<file path="src/rtl/hazard_stall_unit_if.sv">
// Hazard/stall controller interface: IF/ID, ID/EX and EX/MEM operand and
// control fields in, stall/flush controls out.
// With HAZARD_STALL_STATS_EN defined, the interface also carries the
// StallCycles/FlushCount statistics counters.
interface hazard_stall_unit_if
`ifdef HAZARD_STALL_STATS_EN
  #(parameter int STAT_W = 32)
`endif
  ;
  logic [4:0] IIRs;
  logic [4:0] IIRt;
  logic       UseRt;
  logic       beq;
  logic       bne;
  logic       jump;
  logic       BrTaken;
  logic [4:0] IERt;
  logic [4:0] IERd;
  logic       IEMemRead;
  logic       IERegWrite;
  logic [4:0] EMRd;
  logic       EMMemRead;
  logic       PCWrite;
  logic       IFIDWrite;
  logic       IDEXFlush;
  logic       IFIDFlush;
  logic       Stalling;
`ifdef HAZARD_STALL_STATS_EN
  logic [STAT_W-1:0] StallCycles;
  logic [STAT_W-1:0] FlushCount;

  modport master (
    output IIRs, IIRt, UseRt, beq, bne, jump, BrTaken,
           IERt, IERd, IEMemRead, IERegWrite, EMRd, EMMemRead,
    input  PCWrite, IFIDWrite, IDEXFlush, IFIDFlush, Stalling,
           StallCycles, FlushCount
  );

  modport slave (
    input  IIRs, IIRt, UseRt, beq, bne, jump, BrTaken,
           IERt, IERd, IEMemRead, IERegWrite, EMRd, EMMemRead,
    output PCWrite, IFIDWrite, IDEXFlush, IFIDFlush, Stalling,
           StallCycles, FlushCount
  );
`else
  modport master (
    output IIRs, IIRt, UseRt, beq, bne, jump, BrTaken,
           IERt, IERd, IEMemRead, IERegWrite, EMRd, EMMemRead,
    input  PCWrite, IFIDWrite, IDEXFlush, IFIDFlush, Stalling
  );

  modport slave (
    input  IIRs, IIRt, UseRt, beq, bne, jump, BrTaken,
           IERt, IERd, IEMemRead, IERegWrite, EMRd, EMMemRead,
    output PCWrite, IFIDWrite, IDEXFlush, IFIDFlush, Stalling
  );
`endif
endinterface

</file>
<file path="src/rtl/hazard_stall_unit.sv">
// Hazard detection and stall/flush controller for the 5-stage MIPS pipeline.
// Catches the RAW hazards that forwarding cannot cover (load-use and branch
// operands still in flight), freezes PC and IF/ID, injects ID/EX bubbles, and
// flushes IF/ID on a taken branch or a jump once no stall is pending.
// A small down-counter carries multi-cycle stalls, so a detection made while
// a stall is running is ignored rather than stacked.
// Optional macro HAZARD_STALL_STATS_EN adds saturating StallCycles and
// FlushCount statistics counters.
module hazard_stall_unit #(
  parameter int CNT_W = 2
`ifdef HAZARD_STALL_STATS_EN
  , parameter int STAT_W = 32
`endif
) (
  input logic              clk,
  input logic              reset,
  hazard_stall_unit_if.slave bus
);

  logic [CNT_W-1:0] cnt_r;
  logic [CNT_W-1:0] need_s;
  logic             br_s;
  logic             luHaz_s;
  logic             baHaz_s;
  logic             bl1Haz_s;
  logic             bl2Haz_s;
  logic             stall_s;
  logic             flush_s;

  // Classify hazards; new detections only count while no stall is running.
  always_comb begin
    br_s     = bus.beq | bus.bne;
    luHaz_s  = bus.IEMemRead && (bus.IERt != 5'd0) &&
               ((bus.IERt == bus.IIRs) || (bus.UseRt && (bus.IERt == bus.IIRt)));
    baHaz_s  = br_s && bus.IERegWrite && !bus.IEMemRead && (bus.IERd != 5'd0) &&
               ((bus.IERd == bus.IIRs) || (bus.IERd == bus.IIRt));
    bl1Haz_s = br_s && bus.IEMemRead && (bus.IERt != 5'd0) &&
               ((bus.IERt == bus.IIRs) || (bus.IERt == bus.IIRt));
    bl2Haz_s = br_s && bus.EMMemRead && (bus.EMRd != 5'd0) &&
               ((bus.EMRd == bus.IIRs) || (bus.EMRd == bus.IIRt));
    need_s   = CNT_W'(0);
    if (cnt_r != CNT_W'(0)) begin
      need_s = CNT_W'(0);
    end else if (bl1Haz_s) begin
      need_s = CNT_W'(2);
    end else if (luHaz_s || baHaz_s || bl2Haz_s) begin
      need_s = CNT_W'(1);
    end else begin
      need_s = CNT_W'(0);
    end
  end

  // Stall and flush decisions; reset forces the pipeline to run freely.
  always_comb begin
    stall_s = 1'b0;
    flush_s = 1'b0;
    if (reset) begin
      stall_s = 1'b0;
      flush_s = 1'b0;
    end else begin
      stall_s = (cnt_r != CNT_W'(0)) || (need_s != CNT_W'(0));
      flush_s = !stall_s && (bus.jump || (br_s && bus.BrTaken));
    end
  end

  assign bus.PCWrite   = !stall_s;
  assign bus.IFIDWrite = !stall_s;
  assign bus.IDEXFlush = stall_s;
  assign bus.Stalling  = stall_s;
  assign bus.IFIDFlush = flush_s;

  // Stall down-counter: load need-1 on a fresh hazard, then count to zero.
  always_ff @(posedge clk or posedge reset) begin
    if (reset) begin
      cnt_r <= CNT_W'(0);
    end else if (cnt_r != CNT_W'(0)) begin
      cnt_r <= cnt_r - CNT_W'(1);
    end else if (need_s != CNT_W'(0)) begin
      cnt_r <= need_s - CNT_W'(1);
    end else begin
      cnt_r <= cnt_r;
    end
  end

`ifdef HAZARD_STALL_STATS_EN
  logic [STAT_W-1:0] stallCycles_r;
  logic [STAT_W-1:0] flushCount_r;

  // Saturating statistics: stall cycles and IF/ID flushes seen at each edge.
  always_ff @(posedge clk or posedge reset) begin
    if (reset) begin
      stallCycles_r <= {STAT_W{1'b0}};
      flushCount_r  <= {STAT_W{1'b0}};
    end else begin
      if (stall_s && (stallCycles_r != {STAT_W{1'b1}})) begin
        stallCycles_r <= stallCycles_r + STAT_W'(1);
      end else begin
        stallCycles_r <= stallCycles_r;
      end
      if (flush_s && (flushCount_r != {STAT_W{1'b1}})) begin
        flushCount_r <= flushCount_r + STAT_W'(1);
      end else begin
        flushCount_r <= flushCount_r;
      end
    end
  end

  assign bus.StallCycles = stallCycles_r;
  assign bus.FlushCount  = flushCount_r;
`endif

endmodule

</file>
<file path="src/flat_wrapper.sv">
// flat-port wrapper written by rule: the top's interface ports become plain ports
module hazard_stall_unit_flat 
#(
  parameter int CNT_W = 2

)
  (clk, reset, bus_IIRs, bus_IIRt, bus_UseRt, bus_beq, bus_bne, bus_jump, bus_BrTaken, bus_IERt, bus_IERd, bus_IEMemRead, bus_IERegWrite, bus_EMRd, bus_EMMemRead, bus_PCWrite, bus_IFIDWrite, bus_IDEXFlush, bus_IFIDFlush, bus_Stalling);
  hazard_stall_unit_if bus_i ();
  input logic clk;
  input logic reset;
  input wire logic [$bits(bus_i.IIRs)-1:0] bus_IIRs;
  input wire logic [$bits(bus_i.IIRt)-1:0] bus_IIRt;
  input wire logic [$bits(bus_i.UseRt)-1:0] bus_UseRt;
  input wire logic [$bits(bus_i.beq)-1:0] bus_beq;
  input wire logic [$bits(bus_i.bne)-1:0] bus_bne;
  input wire logic [$bits(bus_i.jump)-1:0] bus_jump;
  input wire logic [$bits(bus_i.BrTaken)-1:0] bus_BrTaken;
  input wire logic [$bits(bus_i.IERt)-1:0] bus_IERt;
  input wire logic [$bits(bus_i.IERd)-1:0] bus_IERd;
  input wire logic [$bits(bus_i.IEMemRead)-1:0] bus_IEMemRead;
  input wire logic [$bits(bus_i.IERegWrite)-1:0] bus_IERegWrite;
  input wire logic [$bits(bus_i.EMRd)-1:0] bus_EMRd;
  input wire logic [$bits(bus_i.EMMemRead)-1:0] bus_EMMemRead;
  output wire logic [$bits(bus_i.PCWrite)-1:0] bus_PCWrite;
  output wire logic [$bits(bus_i.IFIDWrite)-1:0] bus_IFIDWrite;
  output wire logic [$bits(bus_i.IDEXFlush)-1:0] bus_IDEXFlush;
  output wire logic [$bits(bus_i.IFIDFlush)-1:0] bus_IFIDFlush;
  output wire logic [$bits(bus_i.Stalling)-1:0] bus_Stalling;
  assign bus_i.IIRs = bus_IIRs;
  assign bus_i.IIRt = bus_IIRt;
  assign bus_i.UseRt = bus_UseRt;
  assign bus_i.beq = bus_beq;
  assign bus_i.bne = bus_bne;
  assign bus_i.jump = bus_jump;
  assign bus_i.BrTaken = bus_BrTaken;
  assign bus_i.IERt = bus_IERt;
  assign bus_i.IERd = bus_IERd;
  assign bus_i.IEMemRead = bus_IEMemRead;
  assign bus_i.IERegWrite = bus_IERegWrite;
  assign bus_i.EMRd = bus_EMRd;
  assign bus_i.EMMemRead = bus_EMMemRead;
  assign bus_PCWrite = bus_i.PCWrite;
  assign bus_IFIDWrite = bus_i.IFIDWrite;
  assign bus_IDEXFlush = bus_i.IDEXFlush;
  assign bus_IFIDFlush = bus_i.IFIDFlush;
  assign bus_Stalling = bus_i.Stalling;
  hazard_stall_unit #(.CNT_W(CNT_W)) u_core (.clk(clk), .reset(reset), .bus(bus_i));
endmodule
</file>
<file path="config.mk">
export PLATFORM = asap7
export DESIGN_NAME = hazard_stall_unit_flat
export DESIGN_NICKNAME = d
export VERILOG_FILES = /design/src/rtl/hazard_stall_unit_if.sv /design/src/rtl/hazard_stall_unit.sv /design/src/flat_wrapper.sv
export SDC_FILE = /design/constraint.sdc
export NUM_CORES = 1
export LEC_CHECK = 0
export ABC_CLOCK_PERIOD_IN_PS = 116
export BUFFER_PORTS_ARGS = -buffer_cell BUFx2_ASAP7_75t_R
export CAP_MARGIN = 25
export CORE_UTILIZATION = 41
export CORNER = BC
export DETAILED_ROUTE_END_ITERATION = 10
export PLACE_DENSITY = 0.77
export SLEW_MARGIN = 20
export SYNTH_ARGS = -nofsm -noshare
export SYNTH_HDL_FRONTEND = slang
export SYNTH_SLANG_ARGS = --single-unit
</file>
<file path="constraint.sdc">
# times in ps, capacitances in fF
create_clock -name clk -period 116 [get_ports clk]
set_clock_uncertainty 15 [all_clocks]
set_input_delay 5.8 -clock clk [delete_from_list [all_inputs] [get_ports clk]]
set_output_delay 5.8 -clock clk [all_outputs]
set_load 2 [all_outputs]
</file>
==> results of run 1 <==
[stage by stage]
stage               setup TNS, ps  hold WS (ps)  total power [W]
floorplan                   -73.8         -20.5        0.0000994
global placement             -244         -2.74         0.000152
detailed placement           -249         -1.72         0.000154
CTS                          -179          4.29         0.000233
global route                 -190          5.88         0.000242
finish                       -176          5.53         0.000233
[layout make-up]
cell class,instances,area [µm²],area share [%]
Timing Repair Buffer,47,5.31,33.1
Inverter,5,0.233,1.45
Sequential cell,2,0.758,4.72
Tap cell,34,0.991,6.18
Multi-Input combinational cell,57,8.46,52.7
Tie cell,2,0.0875,0.545
Clock buffer,3,0.219,1.36
[cell families after synthesis]
| kind of cell | count (synthesis) |
|---|---|
| and+or+nand+nor | 18 |
| other | 1 |
| xor gates and xnor gates | 27 |
| AOI/OAI and AO/OA | 12 |
| buffers and inverters | 7 |
| DFF | 2 |
[cells in the final DEF, fill, tap and decap left out, drive strengths merged]
cell type / count
TIEHI: 2
AND2: 1
BUF: 50
NOR2: 2
AOI221: 1
AOI21: 2
OR4: 1
AND5: 5
XNOR2: 26
OR2: 1
OR5: 2
OAI21: 2
INV: 5
DFFASRHQN: 2
AND3: 3
AND4: 2
OR3: 1
XOR2: 1
OA211: 1
OA21: 2
AO32: 1
AO21: 2
OA222: 1
[power by group]
part	internal, W	switching (W)	total [W]
Sequential	0.0000150	0.000000275	0.0000153
Combinational	0.000112	0.0000574	0.000170
Clock	0.0000337	0.0000145	0.0000483
[metal layers]
metal  track usage [%]  part of all wire [%]
M3                15.3                    50
M4                3.69                    12
M2                11.6                    29
M7                   0                     0
M5                4.18                   7.5
M6                   0                     0
[path summary, 6_finish.rpt]
| path | to | from | cells after the start |
|---|---|---|---|
| max | bus_IFIDFlush | bus_IIRt[0] | 7 |
| min | u_core.cnt_r[1] | reset | 5 |
| max reg2reg | u_core.cnt_r[1] | u_core.cnt_r[1] | 3 |
| min reg2reg | u_core.cnt_r[1] | u_core.cnt_r[0] | 2 |
| max in group asynchronous | u_core.cnt_r[0] | reset | 5 |
| min in group clk | u_core.cnt_r[0] | bus_IEMemRead | 4 |
[worst min-delay path, stage by stage]
cell	delay, ps
BUFx2	10
BUFx2	14
BUFx2	13
INVx1	6
BUFx2	14
[timing repair]
action,in CTS,in global routing
gates cloned,0,0
setup endpoints to repair,6,6
pin swaps,28,13
hold endpoints to repair,2,0
gates resized for setup,64,2
setup buffers,0,1
hold buffers,3,0
==> run summary, run 1 <==
Outcome = finished, violations left
Failing checks = negative setup slack
Starting DRT DRC Count = 9
Flops & latches, synth = 2
Residual DRC count = 0
Nets = 153
Vias = 848
Worst-path maximum fanout = 3
Synth top area share = 33.4%
Pre-CTS setup slack = -47.9 ps
Main synth FF type = DFFASRHQNx1
Gp weighted congestion = 0.504
DPL Wire Length = 204 µm
Mean Syn Cell Area = 0.136 µm²
Post-synthesis simple-gate area fraction = 22.1%
CTS tree = built
Drt pass-1 iters = 2
Num CTS Buffers = 3
Placed cell count = 143
M4 WL post-DR = 29 µm
Crit path launch type = primary input
Core area = 21.3 µm²
Yosys warns = 1
Largest family of logic cells by synthesized area = XOR/XNOR gates
Largest net degree at the start of global routing = 5
Port buffer count = 39
M2 WL = 70 µm
Final period util = 133%
Biggest register = u_core.cnt_r
First-pass GRT wire length = 395 µm
# Max-Cap Violations = 0
Die height = 6.71 µm
Crit Path Class = primary input to primary output
Post-Syn Instances = 67
Max clock buf depth = 2
Share of layout cells above drive strength 1 = 70.7%
Commonest cells in the netlist = 19 x XNOR2x2, 7 x XNOR2x1, 5 x AND5x1
Post-Syn Area = 9.11 µm²
Clock-pin slew on the worst setup and hold paths = 6 ps
Tightest Pin Transition = 24.6 ps
Final non-filler cell total = 150
Design area = 16.1 µm²
Setup ws final = -38.6 ps
Power per cell area = 14,500 nW/µm²
Layout area overhead = 76.2%
Worst path arrival time = 134 ps
Leakage = 11.9 nW
Compound-Gate Fraction of Synth Area = 16.2%
DRT Wirelength = 240 µm
RSZ-0062 raised after global routing = true
R2r setup slk = 7 ps
Vias in the first global route = 951
Worst skew pair latency = 24 ps
Ys async rst share = 100%
Worst rel slew slack = 92.3%
WL per Instance = 1.60 µm
Adder-cell area share of the yosys netlist = 0%
Cell Area, Placed = 13.4 µm²
Peak supply drop = 0.00474 V
Worst Path Required = 95 ps
Max reg flops = 2
Fmax achieved = 6.47 GHz
Die footprint = 45.1 µm²
Clock sink count = 2
FP Rows = 17
Xor/xnor share of the synthesized area = 48.8%
Htree depth = 1
Vias per Instance = 5.65
CP peak stage delay = 25 ps
IO Count = 40
Fill count = 99
Synth area leaders = XNOR2x2 33%, XNOR2x1 13%, DFFASRHQNx1 8.3%
Max-slew violations = 0
Largest registers = u_core.cnt_r x2
Overflow after GRT = 0
M3 WL post-DR = 121 µm
Sequential-to-total area share from yosys stat = 8.32%
Ant diodes = 0
Number of library cell types mapped by synthesis = 28
Root buf cell = BUFx2
Worst Hold Class = primary input to async pin
Gr usage total = 7.10%
Die width = 6.71 µm
Slowest cell on crit path = XNOR2x2
Final setup vio count = 5
Final Hold Viols = 0
Starting Density = 42.8%
CP Cell Sequence = BUFx4f > XNOR2x2 > AND5x2 > OAI21x1 > AND3x4 > AND4x2 > BUFx3
Crit path capture type = primary output
Core Util, Final = 75.3%
Post-DRT Antenna Nets = 0
Top-count cell post-synth = XNOR2x2
Period minus WS final = 155 ps
Cell accounting for the most synthesized area = XNOR2x2
Bufs and invs on worst path = 2
CP delay by family, top = simple AND/OR/NAND/NOR gates
Power figures use the tool's default switching activity.
==> run 2: changes to the inputs <==
==> constraint.sdc (replaced) <==
# times in ps, capacitances in fF
create_clock -name clk -period 116 [get_ports clk]
set_clock_uncertainty 15 [all_clocks]
set_input_delay 0 -clock clk [delete_from_list [all_inputs] [get_ports clk]]
set_output_delay 0 -clock clk [all_outputs]
set_load 2 [all_outputs]
==> run 2 against run 1 <==
  * The flow still finishes with violations (negative setup slack)
  * Register-to-register slack lost 13 ps
  * Sequential share of layout area barely moved
  * Setup slack improved by 6.3 ps
  * Cell area decreased by 0.45%
  * Global-route usage shrank 0.083 points
  * Combinational power shrank 2%
  * Critical path depth is 3 lower
  * First-iteration DRC count down 100%
  * Hold slack improved by 6.1 ps
  * Core utilization decreased by 0.34 points
  * Critical endpoint unchanged
==> run summary, run 2 (synthesis results as in run 1) <==
Max reg flops = 2 (unchanged)
Htree depth = 1 (unchanged)
Core Util, Final = 75.0% (-0.34 points)
Clock-pin slew on the worst setup and hold paths = 5 ps (about the same)
Critical Path Sink = bus_IFIDFlush
Vias per Instance = 5.76 (+1.8%)
Vias in the first global route = 965 (+1.5%)
WL per Instance = 1.55 µm (-3.0%)
Crit Path Class = register to primary output
Die width = 6.71 µm (unchanged)
Cells on worst reg2reg path = 4 (+1)
Peak supply drop = 0.00570 V (+20%)
Share of layout cells above drive strength 1 = 72.0% (+1.3 points)
FP Rows = 17 (unchanged)
Tot Pwr = 0.000230 W (-1.6%)
Max clock buf depth = 2 (unchanged)
Clock sink count = 2 (unchanged)
Reg-to-reg startpoint = u_core.cnt_r[1]
Ant diodes = 0 (unchanged)
Starting Density = 42.8% (unchanged)
Die footprint = 45.1 µm² (unchanged)
Worst-path maximum fanout = 3 (unchanged)
Biggest register = u_core.cnt_r
Die height = 6.71 µm (unchanged)
Worst Hold Class = primary input to async pin
Final period util = 128% (-5.4 points)
Drt pass-1 iters = 1 (-1)
Starting DRT DRC Count = 0 (-9)
Largest net degree at the start of global routing = 5 (unchanged)
FF-to-FF End = u_core.cnt_r[0]
Placed cell count = 143 (unchanged)
# Max-Cap Violations = 0 (unchanged)
Worst path arrival time = 133 ps (about the same)
Worst rel slew slack = 92.4% (+0.11 points)
RSZ-0062 raised after global routing = true
Largest registers = u_core.cnt_r x2
Post-DRT Antenna Nets = 0 (unchanged)
DPL Wire Length = 206 µm (+0.83%)
Layout area overhead = 75.4%
Crit path capture type = primary output
Period minus WS final = 148 ps (-6.28 ps)
Pre-CTS setup slack = -37.0 ps (+11.0 ps)
Leakage = 11.6 nW (-2.5%)
Tightest Pin Transition = 24.3 ps (-0.345 ps)
Residual DRC count = 0 (unchanged)
Setup crit start = u_core.cnt_r[1]
Fmax achieved = 6.74 GHz (+4.2%)
Nets = 155 (+1.3%)
Fin Setup TNS = -129 ps (+46.3 ps)
Fill count = 104 (+5.1%)
Worst Path Required = 101 ps (+6 ps)
Max-slew violations = 0 (unchanged)
Power per cell area = 14,400 nW/µm² (-1.1%)
Final non-filler cell total = 152 (+1.3%)
Worst skew pair latency = 24 ps (about the same)
Setup ws final = -32.3 ps (+6.28 ps)
Root buf cell = BUFx2
Outcome = finished, violations left
Core area = 21.3 µm² (unchanged)
Overflow after GRT = 0 (unchanged)
DRT Wirelength = 236 µm (-1.7%)
Gr usage total = 7.02% (-0.083 points)
Most frequent cells in the layout = 20 x BUFx2, 20 x BUFx3, 19 x XNOR2x2, 7 x XNOR2x1, 5 x BUFx4f
R2r setup slk = -6 ps (-13 ps)
Num CTS Buffers = 3 (unchanged)
Final setup vio count = 6 (+1)
Failing checks = negative setup slack
Final Hold Viols = 0 (unchanged)
CTS tree = built
Vias = 875 (+3.2%)
Port buffer count = 39 (unchanged)
Crit path launch type = register
Gp weighted congestion = 0.501 (-0.59%)
IO Count = 40 (unchanged)
First-pass GRT wire length = 386 µm (-2.3%)
[run 2: changes by cell type in the layout (fill, tap and decap cells not counted)]
cell	change
AND5x1	-1
AND5x2	+1
BUFx2	+5
BUFx3	+4
BUFx4f	-2
BUFx6f	-5
[run 2: critical path: stages, from the launching register on]
cell and delay (ps):
DFFASRHQNx1 44, INVx2 9, AOI21x1 15, AND4x2 27
BUFx3 14
[run 2: how the worst min path moves through the flow]
stage / from / end / depth (start not counted)
2_1_floorplan: reset / u_core.cnt_r[0] / 1
3_3_place_gp: reset / u_core.cnt_r[0] / 2
3_5_place_dp: reset / u_core.cnt_r[0] / 2
4_1_cts: reset / u_core.cnt_r[1] / 6
5_1_grt: reset / u_core.cnt_r[0] / 6
6_report: reset / u_core.cnt_r[1] / 6
[run 2: through the flow]
stage	hold WS, ps	instance area [µm²]
2_1_floorplan	-26.3	9.36
3_3_place_gp	-8.55	13.4
3_5_place_dp	-7.77	13.4
4_1_cts	10.1	15.8
5_1_grt	12.4	16.0
6_report	11.6	16.0
[run 2: cell type report]
type | instances | area (µm²) | share of cell area [%]
Tap cell | 34 | 0.991 | 6.20
Multi-Input combinational cell | 57 | 8.63 | 54.0
Inverter | 5 | 0.233 | 1.46
Tie cell | 2 | 0.0875 | 0.547
Clock buffer | 3 | 0.219 | 1.37
Timing Repair Buffer | 49 | 5.06 | 31.7
Sequential cell | 2 | 0.758 | 4.74
[run 2: what timing repair did]
item	4_1_cts	5_1_grt
setup buffers	1	1
gates cloned	0	0
gates resized for setup	49	3
hold buffers	4	0
endpoints found under the setup margin	5	5
endpoints found under the hold margin	2	0
pin swaps	14	10
[run 2: power by group]
group / internal, W / leakage, nW / switching (W) / total, W
Combinational: 0.000108 / 11.3 / 0.0000585 / 0.000166
Sequential: 0.0000150 / 0.199 / 0.000000277 / 0.0000153
Clock: 0.0000337 / 0.130 / 0.0000141 / 0.0000478
Total: 0.000157 / 11.6 / 0.0000728 / 0.000230
[run 2: routing by layer]
metal	track usage, %	wire (µm)	up-vias
M1	-	-	335
M6	0	0	0
M7	0	0	-
M4	3.79	27	22
M3	14.6	117	60
M5	3.88	16	0
M2	12.2	74	458
==> run 3: changes to the inputs <==
- ABC_AREA: not set -> 1
- CORE_UTILIZATION: 41 -> 44
- PLACE_DENSITY: 0.77 -> 0.78
- REMOVE_ABC_BUFFERS: not set -> 1
==> run 3 against run 2 <==
  * The flow still finishes with violations (negative setup slack)
  * First-iteration DRC count rose by 2
  * Combinational power rose by 8%
  * Synthesized cell count rose by 31%
  * Critical path depth rose by 1
  * Global-route usage fell by 0.73 points
  * Cell area rose by 2.7%
  * Final cell count rose by 16%
  * Count of clock-buffer cells in the layout did not move
  * Hold slack got worse by 8.2 ps
  * Register-to-register slack improved by 14 ps
  * Largest power group unchanged
==> run summary, run 3 <==
Outcome = finished, violations left
Failing checks = negative setup slack
Worst-path maximum fanout = 3 (unchanged)
Cell accounting for the most synthesized area = XNOR2x2
Starting DRT DRC Count = 2 (+2)
Final Hold Viols = 0 (unchanged)
CP Cell Sequence = AND2x2 > NAND2x1 > NOR2x1 > AOI21x1 > BUFx3
Drt pass-1 iters = 2 (+1)
Pre-CTS setup slack = -26.8 ps (+10.2 ps)
Max reg flops = 2 (unchanged)
Worst Hold Class = primary input to register
Crit path launch type = register
Power per cell area = 14,800 nW/µm² (+3.0%)
Vias in the first global route = 970 (+0.52%)
Top Metal Used = M5
Final period util = 129% (+0.68 points)
Number of library cell types mapped by synthesis = 21 (-25%)
# Max-Cap Violations = 0 (unchanged)
Die height = 7.07 µm (+5.4%)
Synth top area share = 25.5% (-8.0 points)
Setup ws final = -33.1 ps (-0.791 ps)
Largest registers = u_core.cnt_r x2
Most frequent cells in the layout = 40 x BUFx2, 18 x XNOR2x2, 14 x BUFx3, 10 x NAND2x1
Final setup vio count = 5 (-1)
Most common cell after layout, fill and taps aside = BUFx2
Leakage = 11.5 nW (-1.3%)
Gr usage total = 6.29% (-0.73 points)
Core area = 24.4 µm² (+15%)
Htree depth = 1 (unchanged)
Clock sink count = 2 (unchanged)
Synth area leaders = XNOR2x2 25%, XNOR2x1 11%, NAND2x1 7.7%
Layout area overhead = 44.9%
Core Util, Final = 67.3% (-7.7 points)
Biggest register = u_core.cnt_r
DRT Wirelength = 233 µm (-1.3%)
M2 WL = 74 µm (unchanged)
Overflow after GRT = 0 (unchanged)
Gp weighted congestion = 0.485 (-3.2%)
First-pass GRT wire length = 394 µm (+2.1%)
Clock-pin slew on the worst setup and hold paths = 5 ps (about the same)
Vias per Instance = 4.82 (-16%)
Ys async rst share = 100% (unchanged)
Yosys warns = 1 (unchanged)
Commonest cells in the netlist = 18 x XNOR2x2, 10 x NAND2x1, 7 x NOR2x1, 7 x XNOR2x1
Sequential-to-total area share from yosys stat = 6.69% (-1.6 points)
Die width = 7.07 µm (+5.4%)
Flops & latches, synth = 2 (unchanged)
Area of the multi-input gates = 10.1 µm² (+17%)
Crit path capture type = primary output
Tot Pwr = 0.000243 W (+5.8%)
FP Rows = 18 (+1)
Share of layout cells above drive strength 1 = 62.4% (-9.6 points)
Tightest Pin Transition = 28.9 ps (+4.66 ps)
Worst skew pair latency = 24 ps (about the same)
Mean Syn Cell Area = 0.129 µm² (-5.3%)
CP peak stage delay = 43 ps (about the same)
Port buffer count = 39 (unchanged)
Root buf cell = BUFx2
Crit Path Class = register to primary output
Residual DRC count = 0 (unchanged)
Fill count = 144 (+38%)
Worst path arrival time = 134 ps (about the same)
Post-Syn Instances = 88 (+31%)
Num CTS Buffers = 3 (unchanged)
Worst rel slew slack = 91.0% (-1.5 points)
Fmax achieved = 6.71 GHz (-0.53%)
Worst Path Required = 101 ps (about the same)
Reg area = 0.758 µm² (unchanged)
Period minus WS final = 149 ps (+0.791 ps)
Starting Density = 46.4% (+3.7 points)
Post-DRT Antenna Nets = 0 (unchanged)
Top-count cell post-synth = XNOR2x2
Slowest cell on crit path = DFFASRHQNx1
WL per Instance = 1.32 µm (-15%)
RSZ-0062 raised after global routing = true
Main synth FF type = DFFASRHQNx1
M4 WL post-DR = 24 µm (-11%)
Die footprint = 50.0 µm² (+11%)
Vias = 853 (-2.5%)
Max-slew violations = 0 (unchanged)
M3 WL post-DR = 118 µm (+0.85%)
Post-Syn Area = 11.3 µm² (+24%)
IO Count = 40 (unchanged)
Fin Setup TNS = -161 ps (-31.3 ps)
Max clock buf depth = 2 (unchanged)
DPL Wire Length = 227 µm (+10%)
CTS tree = built
Nets = 178 (+15%)
Peak supply drop = 0.00690 V (+21%)
Ant diodes = 0 (unchanged)
Largest net degree at the start of global routing = 4 (-1)
==> run 3: cell count changes in the layout (fill, tap and decap cells not counted), moves of 5 or more <==
cell | before | now
NAND2x1 | 0 | 10
NOR3x1 | 0 | 5
XOR2x2 | 0 | 5
BUFx4f | 5 | 0
BUFx2 | 20 | 40
BUFx3 | 20 | 14
NOR2x1 | 2 | 7
==> run 3: logic make-up (layout without fill, tap and decap cells) <==
kind of cell / count (synthesis) / after routing / synth area share (%)
XOR/XNOR: 30 / 30 / 43.4
flip-flops: 2 / 2 / 6.69
AO/OA/AOI/OAI: 11 / 11 / 10.8
other: 1 / 2 / 0.386
AND/OR/NAND/NOR: 36 / 36 / 34.9
buffers and inverters: 8 / 60 / 3.86
==> run 3: per-layer routing <==
metal | track usage (%) | vias to the layer above
M1 | - | 372
M2 | 11.2 | 417
M5 | 3.33 | 0
M7 | 0 | -
M3 | 13.0 | 46
M4 | 3.26 | 18
M6 | 0 | 0
==> run 3: path summary, 6_finish.rpt <==
| path | from | to | slack (ps) | depth (start not counted) |
|---|---|---|---|---|
| min reg2reg | u_core.cnt_r[0] | u_core.cnt_r[0] | 32 | 1 |
| max | u_core.cnt_r[0] | bus_Stalling | -33 | 5 |
| max reg2reg | u_core.cnt_r[1] | u_core.cnt_r[0] | 8 | 3 |
| max in group asynchronous | reset | u_core.cnt_r[0] | 65 | 5 |
| min | bus_bne | u_core.cnt_r[0] | 3 | 5 |
| min in group asynchronous | reset | u_core.cnt_r[1] | 4 | 5 |
==> run 3: cell type report <==
type / count / share of cell area [%]
inverter: 6 / 1.78
tap: 36 / 6.39
sequential: 2 / 4.62
timing repair buffer: 51 / 23.9
tie: 2 / 0.533
multi-input combinational: 77 / 61.5
clock buffer: 3 / 1.33
==> run 3: power by group <==
part	total (W)	internal, W	switching, W	leakage (nW)
Sequential	0.0000153	0.0000150	0.000000286	0.199
Clock	0.0000477	0.0000337	0.0000140	0.130
Combinational	0.000180	0.000103	0.0000767	11.1
==> run 3: worst max-delay path: cells and delay by family (launching register included) <==
kind	cells	cell delay [ps]
AND/OR/NAND/NOR	3	41
buffers and inverters	1	15
flip-flops	1	43
AO/OA/AOI/OAI	1	10
==> run 3: repair_timing <==
action | 4_1_cts | 5_1_grt
pin swaps | 4 | 1
cloned | 0 | 0
endpoints found under the hold margin | 2 | 0
gates resized for setup | 5 | 0
setup buffers | 0 | 1
hold buffers | 3 | 0
endpoints found under the setup margin | 5 | 5
==> run 3: through the flow <==
step / std cells / area, µm² / hold slack, ps
final: 177 / 16.4 / 3.46
after global placement: 170 / 15.8 / -3.86
after floorplan: 87 / 11.2 / -18.1
after detailed placement: 170 / 15.8 / -3.76
after global routing: 177 / 16.4 / 4.03
after CTS: 176 / 16.3 / 3.63
